==> src/rtl/ace_ack_gen_pkg.sv <==
// ACE channel and request/response types shared by the acknowledge generator.
package ace_ack_gen_pkg;

  typedef struct packed {
    logic [3:0]  id;
    logic [31:0] addr;
    logic [7:0]  len;
  } ace_ar_chan_t;

  typedef struct packed {
    logic [3:0]  id;
    logic [31:0] addr;
    logic [7:0]  len;
  } ace_aw_chan_t;

  typedef struct packed {
    logic [31:0] data;
    logic [3:0]  strb;
    logic        last;
  } ace_w_chan_t;

  typedef struct packed {
    logic [3:0] id;
    logic [1:0] resp;
  } ace_b_chan_t;

  typedef struct packed {
    logic [3:0]  id;
    logic [31:0] data;
    logic [3:0]  resp;
    logic        last;
  } ace_r_chan_t;

  typedef struct packed {
    ace_aw_chan_t aw;
    logic         aw_valid;
    ace_w_chan_t  w;
    logic         w_valid;
    logic         b_ready;
    ace_ar_chan_t ar;
    logic         ar_valid;
    logic         r_ready;
    logic         wack;
    logic         rack;
  } ace_req_t;

  typedef struct packed {
    logic         aw_ready;
    logic         ar_ready;
    logic         w_ready;
    ace_b_chan_t  b;
    logic         b_valid;
    ace_r_chan_t  r;
    logic         r_valid;
  } ace_resp_t;

endpackage

==> src/rtl/ace_ack_cnt.sv <==
// Per-direction outstanding counter with registered one-cycle acknowledge.
// The count includes the acknowledge cycle; the slot frees on the edge ending it.
module ace_ack_cnt #(
  parameter int unsigned MaxTrans = 8
) (
  input  logic clk_i,
  input  logic rst_i,
  input  logic issue_i,
  input  logic complete_i,
  output logic full_o,
  output logic ack_o,
  output logic empty_o,
  output logic err_o
);

  localparam int unsigned CntW = $clog2(MaxTrans + 1);

  logic [CntW-1:0] r_cnt;
  logic            r_ack;
  logic            r_err;
  logic            w_zero;

  assign w_zero = (r_cnt == '0);

  // Count issues and acknowledges; a completion with nothing outstanding is sticky error.
  always_ff @(posedge clk_i or posedge rst_i) begin
    if (rst_i) begin
      r_cnt <= '0;
      r_ack <= 1'b0;
      r_err <= 1'b0;
    end else begin
      r_ack <= complete_i;
      if (complete_i && w_zero) begin
        r_err <= 1'b1;
      end
      if (issue_i && !r_ack) begin
        r_cnt <= r_cnt + CntW'(1);
      end else if (!issue_i && r_ack && !w_zero) begin
        // Saturates at zero after an erroneous completion.
        r_cnt <= r_cnt - CntW'(1);
      end
    end
  end

  assign full_o  = (r_cnt == CntW'(MaxTrans));
  assign ack_o   = r_ack;
  assign empty_o = w_zero & ~r_ack;
  assign err_o   = r_err;

endmodule

==> src/rtl/ace_ack_gen.sv <==
// ACE RACK/WACK generator and outstanding-transaction limiter.
// All channels pass through; AR/AW are gated once MaxTrans are outstanding.
module ace_ack_gen
  import ace_ack_gen_pkg::*;
#(
  parameter int unsigned MaxTrans   = 8,
  parameter type         axi_req_t  = ace_req_t,
  parameter type         axi_resp_t = ace_resp_t
) (
  input  logic      clk_i,
  input  logic      rst_i,
  input  axi_req_t  slv_req_i,
  output axi_resp_t slv_resp_o,
  output axi_req_t  mst_req_o,
  input  axi_resp_t mst_resp_i,
  output logic      idle_o,
  output logic      err_o
);

  logic w_rd_full, w_wr_full;
  logic w_ar_hs, w_aw_hs;
  logic w_r_done, w_b_done;
  logic w_rack, w_wack;
  logic w_rd_empty, w_wr_empty;
  logic w_rd_err, w_wr_err;

  assign w_ar_hs  = slv_req_i.ar_valid & mst_resp_i.ar_ready & ~w_rd_full;
  assign w_aw_hs  = slv_req_i.aw_valid & mst_resp_i.aw_ready & ~w_wr_full;
  assign w_r_done = mst_resp_i.r_valid & slv_req_i.r_ready & mst_resp_i.r.last;
  assign w_b_done = mst_resp_i.b_valid & slv_req_i.b_ready;

  // Pass everything through, then override gated handshakes and the acknowledges.
  always_comb begin
    mst_req_o          = slv_req_i;
    mst_req_o.ar_valid = slv_req_i.ar_valid & ~w_rd_full;
    mst_req_o.aw_valid = slv_req_i.aw_valid & ~w_wr_full;
    mst_req_o.rack     = w_rack;
    mst_req_o.wack     = w_wack;
    slv_resp_o          = mst_resp_i;
    slv_resp_o.ar_ready = mst_resp_i.ar_ready & ~w_rd_full;
    slv_resp_o.aw_ready = mst_resp_i.aw_ready & ~w_wr_full;
  end

  ace_ack_cnt #(
    .MaxTrans (MaxTrans)
  ) u_rd_cnt (
    .clk_i      (clk_i),
    .rst_i      (rst_i),
    .issue_i    (w_ar_hs),
    .complete_i (w_r_done),
    .full_o     (w_rd_full),
    .ack_o      (w_rack),
    .empty_o    (w_rd_empty),
    .err_o      (w_rd_err)
  );

  ace_ack_cnt #(
    .MaxTrans (MaxTrans)
  ) u_wr_cnt (
    .clk_i      (clk_i),
    .rst_i      (rst_i),
    .issue_i    (w_aw_hs),
    .complete_i (w_b_done),
    .full_o     (w_wr_full),
    .ack_o      (w_wack),
    .empty_o    (w_wr_empty),
    .err_o      (w_wr_err)
  );

  assign idle_o = w_rd_empty & w_wr_empty;
  assign err_o  = w_rd_err | w_wr_err;

endmodule

==> config.mk <==
export PLATFORM = ihp-sg13g2
export DESIGN_NAME = ace_ack_gen
export DESIGN_NICKNAME = d
export VERILOG_FILES = /design/src/rtl/ace_ack_gen_pkg.sv /design/src/rtl/ace_ack_cnt.sv /design/src/rtl/ace_ack_gen.sv
export SDC_FILE = /design/constraint.sdc
export NUM_CORES = 1
export LEC_CHECK = 0
export ABC_AREA = 1
export BUFFER_PORTS_ARGS = -buffer_cell sg13g2_buf_2
export CAP_MARGIN = 20
export CORE_MARGIN = 35
export CORE_UTILIZATION = 27
export CTS_CLUSTER_DIAMETER = 40
export DETAILED_ROUTE_END_ITERATION = 7
export PLACE_DENSITY = 0.91
export SYNTH_ARGS = -nofsm -noshare
export SYNTH_HDL_FRONTEND = slang
export SYNTH_HIERARCHICAL = 1
export SYNTH_SLANG_ARGS = --single-unit
==> constraint.sdc <==
create_clock -name clk_i -period 1.35 [get_ports clk_i]
set_input_delay 0.2025 -clock clk_i [delete_from_list [all_inputs] [get_ports clk_i]]
set_output_delay 0.2025 -clock clk_i [all_outputs]
set_load 0.01 [all_outputs]
==> impl_metrics.ini, run 1 <==
[clock_tree]
cts_root_buf = buf_4
cts_hold_buf = 0
clock_sinks = 12
h-tree-depth = 1
ctsLongestPathBuffers = 2
cts_tree = done
cts.clk_slew.worst_paths_ns = 0.04
clock_latency_ns = 0.17
cts_buffers = 3

[logic_synthesis]
syn-num-nets = 479
ys_seq_area_share_pct = 20.9
ys_warn_count = 5
yosys_register_bits = 12
syn_area_um2 = 2810
synth.distinct_cells = 21
avgSynthCellArea_um2 = 9.59
syn_inst = 293

[floorplanning]
tap_cells = 0
die_x_um = 172
core_um2 = 10000
die_h_um = 172
rows = 26
ios = 372
initial_core_util_pct = 28.1
dieArea_um2 = 29600

[setup_path]
criticalPathCategory = register to register
startpoint_type = register
critical_path.top_delay_family = simple AND/OR/NAND/NOR gates
critPathBufInv = 3
crit_chain = nor4_2 -> buf_2 -> inv_4 -> nand2_2 -> nor2b_2 -> inv_2 -> nor2_2 -> nor2_2 -> a21oi_2 -> nand2_2 -> nand3_1 -> nand3_1 -> nand2_1
crit_slowest_cell = dfrbpq_1
cpPeakStageDelay_ns = 0.26
crit_path_end_kind = register
r2r_setup_slack_ns = 0.11
arrival_ns = 1.29
crit_path_max_fanout = 4
worst_ep_required_time_ns = 1.40

[layout]
layout-drive-gt1-share_pct = 40.8
final_cell_area_um2 = 1790
fillers = 753
area_growth_pct = -36.3
multiInputGateArea_um2 = 719
fin_nets = 330
regArea_um2 = 588
diodes = 0

[sta]
finalCritPeriodShare_pct = 92.0
hold_viol_final = 0
clock-skew-final_ns = 0.000207
slew_violations = 0
fin_hold_ws_ns = 0.205
fin_crit_ns = 1.24
worst_slack_ns = 0.108
setup-tns-final_ns = 0
max_freq_mhz = 805
slew_headroom_pct = 91.7
rsz0062_at_grt = false
drv_fanout = 0
worst_slew_pin_slew_ns = 0.209
finalSetupViolCount = 0

[placed_design]
gp_congestion = 0.493
dpl.hpwl_um = 4250
placed_cell_area_um2 = 1730
dpl_worst_slack_ns = 0.117
portBuffers = 23

[global_routing]
grt_max_degree = 7
overflow = 0
gr-usage-all-layers_pct = 2.10
grt_pass1_wl_um = 6690
grt_pass1_vias = 983
antenna_found_initial = 0

[hold_path]
hold_path_class = primary input to register

[route]
via_per_inst = 6.65
num_vias = 945
antenna_left = 0
drtPass1Iterations = 4
drt-total-wl_um = 4980
drtIter0Drc = 41
drc = 0
routedWlPerCell_um = 35.1

[power]
ir_worst_vdd_mv = 9.42
power.leakage_nw = 516
power.density_nw_per_um2 = 824
total_power_mw = 1.47

[run_status]
status = completed

[flow_run]
max_cap_viol_count = 0
-- logic make-up (layout without fill, tap and decap cells) --
family,count (synthesis),in the layout,synth area share [%]
AO/OA/AOI/OAI,6,6,2.33
flip-flops,12,12,20.9
buffers and inverters,208,57,53.9
AND/OR/NAND/NOR,61,61,19.8
XOR/XNOR,6,6,3.10
-- path summary, 6_finish.rpt --
check                                         startpoint                             to  cells after the start
setup reg to reg           u_wr_cnt/r_cnt[2]$_DFFE_PP0P_  u_wr_cnt/r_cnt[3]$_DFFE_PP0P_                     13
min in group asynchronous                          rst_i       u_rd_cnt/ack_o$_DFF_PP0_                      2
hold reg to reg               u_wr_cnt/err_o$_DFFE_PP0P_     u_wr_cnt/err_o$_DFFE_PP0P_                      1
setup / recovery           u_wr_cnt/r_cnt[2]$_DFFE_PP0P_  u_wr_cnt/r_cnt[3]$_DFFE_PP0P_                     13
max in group asynchronous                          rst_i  u_wr_cnt/r_cnt[2]$_DFFE_PP0P_                      2
hold / removal                            mst_resp_i[42]       u_wr_cnt/ack_o$_DFF_PP0_                      3
-- registers in the layout (all words and copies together) (netlist names) --
signal,flops
u_wr_cnt/r_cnt,4
u_rd_cnt/r_cnt,4
u_wr_cnt/ack_o,1
u_rd_cnt/err_o,1
u_rd_cnt/ack_o,1
u_wr_cnt/err_o,1
-- metrics by stage --
step | std cells | util, %
floorplan | 293 | -
global placement | 139 | 17.3
detailed placement | 139 | 17.3
CTS | 142 | 17.8
global route | 142 | 17.9
finish | 142 | 17.9
-- cell type report --
| class | instances | share of cell area, % |
|---|---|---|
| clock buffer | 3 | 2.43 |
| inverter | 28 | 11.6 |
| sequential | 12 | 32.9 |
| timing repair buffer | 26 | 13.0 |
| multi-input combinational | 73 | 40.2 |
-- cells in the mapped netlist (all sizes together) --
cell type  number  area (um2)
buf           180        1310
inv            28         207
nand2          17         145
nor2           14         123
dfrbpq         12         588
nand3          12         109
nor2b           7        70.8
nand2b          6        54.4
a21oi           4        47.2
xnor2           4        58.1
nand4           2        21.8
nor4            2        21.8
o21ai           2        18.1
xor2            2        29.0
or2             1        9.07
-- worst min-delay path: cells and delay by family --
kind / cells / cell delay [ns]
AND/OR/NAND/NOR: 1 / 0.03
buffers and inverters: 2 / 0.10
-- power by group --
part,internal (mW),switching [mW]
combinational,0.246,0.304
clock,0.0815,0.0628
sequential,0.679,0.101
-- per-layer routing --
layer	vias to the layer above	GRT usage (%)	wire, um
Metal1	413	-	-
Metal3	106	2.52	1790
Metal4	2	1.56	751
Metal5	-	0	3
Metal2	424	4.75	2440
-- placed cells by master, fill, tap and decap left out, types with 3 or more instances in the layout --
cell type / synthesis / routed
buf_2: 0 / 24
inv_1: 14 / 14
nand3_1: 12 / 12
dfrbpq_1: 12 / 12
nand2_1: 11 / 11
inv_4: 8 / 8
nor2_1: 8 / 8
nand2_2: 6 / 6
inv_2: 6 / 6
nor2_2: 6 / 6
nand2b_1: 6 / 6
nor2b_1: 5 / 5
xnor2_1: 4 / 4
buf_4: 0 / 3
-- repair_timing --
| action | 4_1_cts | 5_1_grt |
|---|---|---|
| gates resized for setup | 0 | 2 |
| endpoints found under the setup margin | 0 | 1 |
| setup buffers | 0 | 0 |
| hold endpoints to repair | 0 | 0 |
No activity file was read; power rests on OpenSTA's default activity.
==> run 2, diff against run 1 <==
--- a/config.mk
+++ b/config.mk
@@ -8,7 +8,7 @@
 export ABC_AREA = 1
 export BUFFER_PORTS_ARGS = -buffer_cell sg13g2_buf_2
 export CAP_MARGIN = 20
-export CORE_MARGIN = 35
+export CORE_MARGIN = 17
 export CORE_UTILIZATION = 27
 export CTS_CLUSTER_DIAMETER = 40
 export DETAILED_ROUTE_END_ITERATION = 7
==> run 2 against run 1 <==
Against the previous run: register-to-register slack better by 0.03 ns; power is 2.7% higher; routed wire length is 9.1% higher; clock power is 3% higher; critical path type unchanged.
==> impl_metrics.ini, run 2 (synthesis results as in run 1) <==
[run_status]
status = completed

[placed_design]
place_inst = 140
placed_cell_area_um2 = 1740
dpl_worst_slack_ns = 0.0803
gp_congestion = 0.436
dpl.hpwl_um = 4120
portBuffers = 23

[sta]
fin_crit_ns = 1.21
finalCritPeriodShare_pct = 89.8
worst_slew_pin_slew_ns = 0.240
drv_fanout = 0
slew_headroom_pct = 90.4
setup-tns-final_ns = 0
hold_viol_final = 0
fin_hold_ws_ns = 0.198
max_freq_mhz = 825
rsz0062_at_grt = false
finalSetupViolCount = 0
clock-skew-final_ns = 0.000190
worst_slack_ns = 0.137
slew_violations = 0

[power]
p_int_mw = 1.02
power.density_nw_per_um2 = 836
switching_share_pct = 32.8
power.leakage_nw = 513
p_clk_share_pct = 9.9
seq_power_share_pct = 51.5
pwr-share-comb_pct = 38.6
power.switching_mw = 0.496
ir_worst_vdd_mv = 4.45
total_power_mw = 1.51

[clock_tree]
cts_resized = 0
cts_tree = done
cts_hold_buf = 0
clock_sinks = 12
cts_buffers = 3
cts_setup_buffers = 0
h-tree-depth = 1
cts.clk_slew.worst_paths_ns = 0.04
clock_latency_ns = 0.17
cts_root_buf = buf_4
ctsLongestPathBuffers = 2

[route]
via_per_inst = 7.10
drc = 0
drt-total-wl_um = 5440
drtPass1Iterations = 4
antenna_left = 0
num_vias = 1015
routedWlPerCell_um = 38.0
drtIter0Drc = 69

[global_routing]
gr-usage-all-layers_pct = 3.70
grt_max_degree = 7
grt_pass1_vias = 1023
overflow = 0
grt_pass1_wl_um = 7380
antenna_found_initial = 0

[floorplanning]
rows = 26
initial_core_util_pct = 28.2
core_um2 = 9950
ios = 372
die_h_um = 136
tap_cells = 0
dieArea_um2 = 18500
die_x_um = 136

[setup_path]
crit_path_end_kind = register
crit_path_max_fanout = 4
criticalPathCategory = register to register
startpoint_type = register
arrival_ns = 1.26
worst_ep_required_time_ns = 1.40

[layout]
mostFrequentLayoutCell = buf_2
area_growth_pct = -35.5
regArea_um2 = 591
top_regs = u_rd_cnt/r_cnt (4), u_wr_cnt/r_cnt (4)
final_cell_mix = buf_2, inv_1, nand3_1, nand2_1, dfrbpq_1
post-route-util_pct = 18.2
final_cell_area_um2 = 1810
multiInputGateArea_um2 = 729
fillers = 734
final_cells = 143
diodes = 0
fin_nets = 331
layout-drive-gt1-share_pct = 42.7

[hold_path]
hold_path_class = primary input to register

[flow_run]
max_cap_viol_count = 0
-- run 2: cell types whose count changed in the layout (fill, tap and decap cells not counted), sizes merged --
| cell | before | now |
|---|---|---|
| buf | 29 | 30 |
-- run 2: layer usage --
| layer | GRT usage, % | routed length (um) | share of wire (%) |
|---|---|---|---|
| Metal2 | 7.26 | 2490 | 46 |
| Metal3 | 5.00 | 2130 | 39 |
| Metal4 | 3.18 | 804 | 15 |
| Metal5 | 0 | 11 | 0.20 |
-- run 2: area by class of cell --
type / count / share of cell area (%)
multi-input cells: 73 / 40.3
flip-flops and latches: 12 / 32.7
repair buffers: 27 / 13.2
inverters: 28 / 11.4
clock buffers: 3 / 2.40
-- run 2: worst paths after layout --
kind,slack (ns),cells after the start,to,startpoint
max,0.14,12,u_wr_cnt/r_cnt[2]$_DFFE_PP0P_,u_wr_cnt/r_cnt[0]$_DFFE_PP0P_
max in group asynchronous,0.97,2,u_rd_cnt/r_cnt[2]$_DFFE_PP0P_,rst_i
min reg2reg,0.29,1,u_wr_cnt/err_o$_DFFE_PP0P_,u_wr_cnt/err_o$_DFFE_PP0P_
max reg2reg,0.14,12,u_wr_cnt/r_cnt[2]$_DFFE_PP0P_,u_wr_cnt/r_cnt[0]$_DFFE_PP0P_
min,0.20,3,u_wr_cnt/ack_o$_DFF_PP0_,mst_resp_i[42]
min in group asynchronous,0.36,2,u_wr_cnt/r_cnt[0]$_DFFE_PP0P_,rst_i
-- run 2: power by group through the flow --
stage	combinational, mW	clock (mW)	sequential (mW)
final	0.584	0.150	0.780
after global routing	0.648	0.165	0.790
after CTS	0.568	0.152	0.761
after detailed placement	0.561	0	0.769
after global placement	0.536	0	0.759
after floorplan	0.580	0	0.768
-- run 2: worst max-delay path, stage by stage (launching register included) --
cell and delay (ns):
dfrbpq_2 0.22, nor4_2 0.15, buf_2 0.12, inv_4 0.03, nand2_2 0.03, nor2b_2 0.04, inv_2 0.04, nor2_2 0.06
inv_2 0.06, nor2_2 0.04, nor2_1 0.08, xor2_1 0.14, a21oi_1 0.10
==> run 3, diff against run 2 <==
--- a/config.mk
+++ b/config.mk
@@ -8,7 +8,7 @@
 export ABC_AREA = 1
 export BUFFER_PORTS_ARGS = -buffer_cell sg13g2_buf_2
 export CAP_MARGIN = 20
-export CORE_MARGIN = 17
+export CORE_MARGIN = 24
 export CORE_UTILIZATION = 27
 export CTS_CLUSTER_DIAMETER = 40
 export DETAILED_ROUTE_END_ITERATION = 7
==> run 3 against run 2 <==
Against the previous run: routed wire length shrank 12%; final cell count shrank 0.70%; global-route usage shrank 0.97 points; critical path depth is the same; first-iteration DRC count grew 10%; hold slack gained 0.0046 ns; core utilization shrank 0.29 points; combinational power shrank 5.0%; sequential power is essentially flat; clock power is essentially flat; critical path type unchanged; highest routed layer is now Metal4.
==> impl_metrics.ini, run 3 (synthesis results as in run 1) <==
[run_status]
status = completed

[hold_path]
whs_path_depth = 3
hold_path_class = primary input to register

[floorplanning]
ios = 372
die_x_um = 150
dieArea_um2 = 22500
tap_cells = 0
rows = 26
die_h_um = 150
core_um2 = 10000
initial_core_util_pct = 28.1

[clock_tree]
clock_sinks = 12
cts_buffers = 3
cts_hold_buf = 0
h-tree-depth = 1
cts.clk_slew.worst_paths_ns = 0.04
cts_tree = done
cts_root_buf = buf_4
ctsLongestPathBuffers = 2
clock_latency_ns = 0.17

[power]
ir_worst_vdd_mv = 3.35
power.leakage_nw = 521
total_power_mw = 1.49
power.density_nw_per_um2 = 831

[global_routing]
grt_pass1_wl_um = 6440
overflow = 0
metal3_usage_pct = 3.26
grt_max_degree = 7
antenna_found_initial = 0
grtUsagemetal2_pct = 5.56
grt_pass1_vias = 956
gr-usage-all-layers_pct = 2.73
use_metal4_pct = 2.69
busiest_layer = Metal2

[route]
drtPass1Iterations = 4
drtIter0Drc = 76
drc = 0
via_per_inst = 6.67
drt-total-wl_um = 4760
routedWlPerCell_um = 33.5
antenna_left = 0
num_vias = 947

[setup_path]
crit_path_end_kind = register
arrival_ns = 1.27
crit_slowest_cell = dfrbpq_2
worst_ep_required_time_ns = 1.40
critPathBufInv = 4
startpoint_type = register
crit_path_max_fanout = 4
rr_worst_depth = 12
crit_chain = nor4_1 -> buf_1 -> inv_4 -> nand2_2 -> nor2b_2 -> inv_2 -> nor2_2 -> inv_2 -> nor2_2 -> nor2_1 -> xor2_1 -> a21oi_1
path_depth = 12
cpPeakStageDelay_ns = 0.21
criticalPathCategory = register to register
r2r_setup_slack_ns = 0.12
critical_path.top_delay_family = simple AND/OR/NAND/NOR gates

[sta]
hold_viol_final = 0
setup-tns-final_ns = 0
worst_slew_pin_slew_ns = 0.213
fin_crit_ns = 1.23
max_freq_mhz = 816
slew_headroom_pct = 91.5
clock-skew-final_ns = 0.00127
slew_violations = 0
finalSetupViolCount = 0
rsz0062_at_grt = false
drv_fanout = 0
finalCritPeriodShare_pct = 90.8

[layout]
area_growth_pct = -36.2
final_cell_mix = buf_2, inv_1, nand3_1, nand2_1, dfrbpq_1
diodes = 0
fin_nets = 330
layout-drive-gt1-share_pct = 41.5
mostFrequentLayoutCell = buf_2
final_cell_area_um2 = 1790
top_regs = u_rd_cnt/r_cnt (4), u_wr_cnt/r_cnt (4)

[placed_design]
placed_cell_area_um2 = 1730
dpl.hpwl_um = 4060
gp_congestion = 0.449
portBuffers = 23

[flow_run]
max_cap_viol_count = 0
## run 3: changes by cell type in the layout (fill, tap and decap cells not counted), sizes merged
cell / change
buf: -1
## run 3: cell type report
type | instances | area (um2)
Timing Repair Buffer | 26 | 230
Fill cell | 728 | 8210
Clock buffer | 3 | 43.5
Sequential cell | 12 | 591
Inverter | 28 | 207
Multi-Input combinational cell | 73 | 719
## run 3: tightest hold or removal path: stages
cell,delay [ns]
buf_2,0.06
nand2_1,0.03
inv_1,0.04
## run 3: report_power, final
group	internal, mW	switching [mW]
logic	0.245	0.310
clock network	0.0817	0.0700
registers	0.684	0.0978
total	1.01	0.478
## run 3: routing by layer
metal | vias up | routed length [um]
Metal5 | - | 0
Metal4 | 0 | 892
Metal3 | 104 | 1730
Metal2 | 426 | 2140
Metal1 | 417 | -
## run 3: stage by stage
stage | hold slack [ns] | std cells | setup slack (ns) | util, %
6_report | 0.203 | 142 | 0.124 | 17.9
5_1_grt | 0.208 | 142 | 0.0143 | 17.9
4_1_cts | 0.209 | 142 | 0.0640 | 17.8
3_5_place_dp | 0.276 | 139 | 0.0788 | 17.3
3_3_place_gp | 0.272 | 139 | 0.131 | 17.3
2_1_floorplan | 0.261 | 293 | 0.207 | -
## run 3: what timing repair did
item,in CTS,in global routing
setup buffers,0,0
resized for setup,0,3
endpoints found under the setup margin,0,5
## run 3: worst paths after layout
path,startpoint,to
max reg2reg,u_wr_cnt/r_cnt[0]$_DFFE_PP0P_,u_wr_cnt/r_cnt[2]$_DFFE_PP0P_
min,mst_resp_i[42],u_wr_cnt/ack_o$_DFF_PP0_
max,u_wr_cnt/r_cnt[0]$_DFFE_PP0P_,u_wr_cnt/r_cnt[2]$_DFFE_PP0P_
min reg2reg,u_rd_cnt/err_o$_DFFE_PP0P_,u_rd_cnt/err_o$_DFFE_PP0P_
min in group asynchronous,rst_i,u_rd_cnt/err_o$_DFFE_PP0P_
max in group asynchronous,rst_i,u_wr_cnt/ack_o$_DFF_PP0_
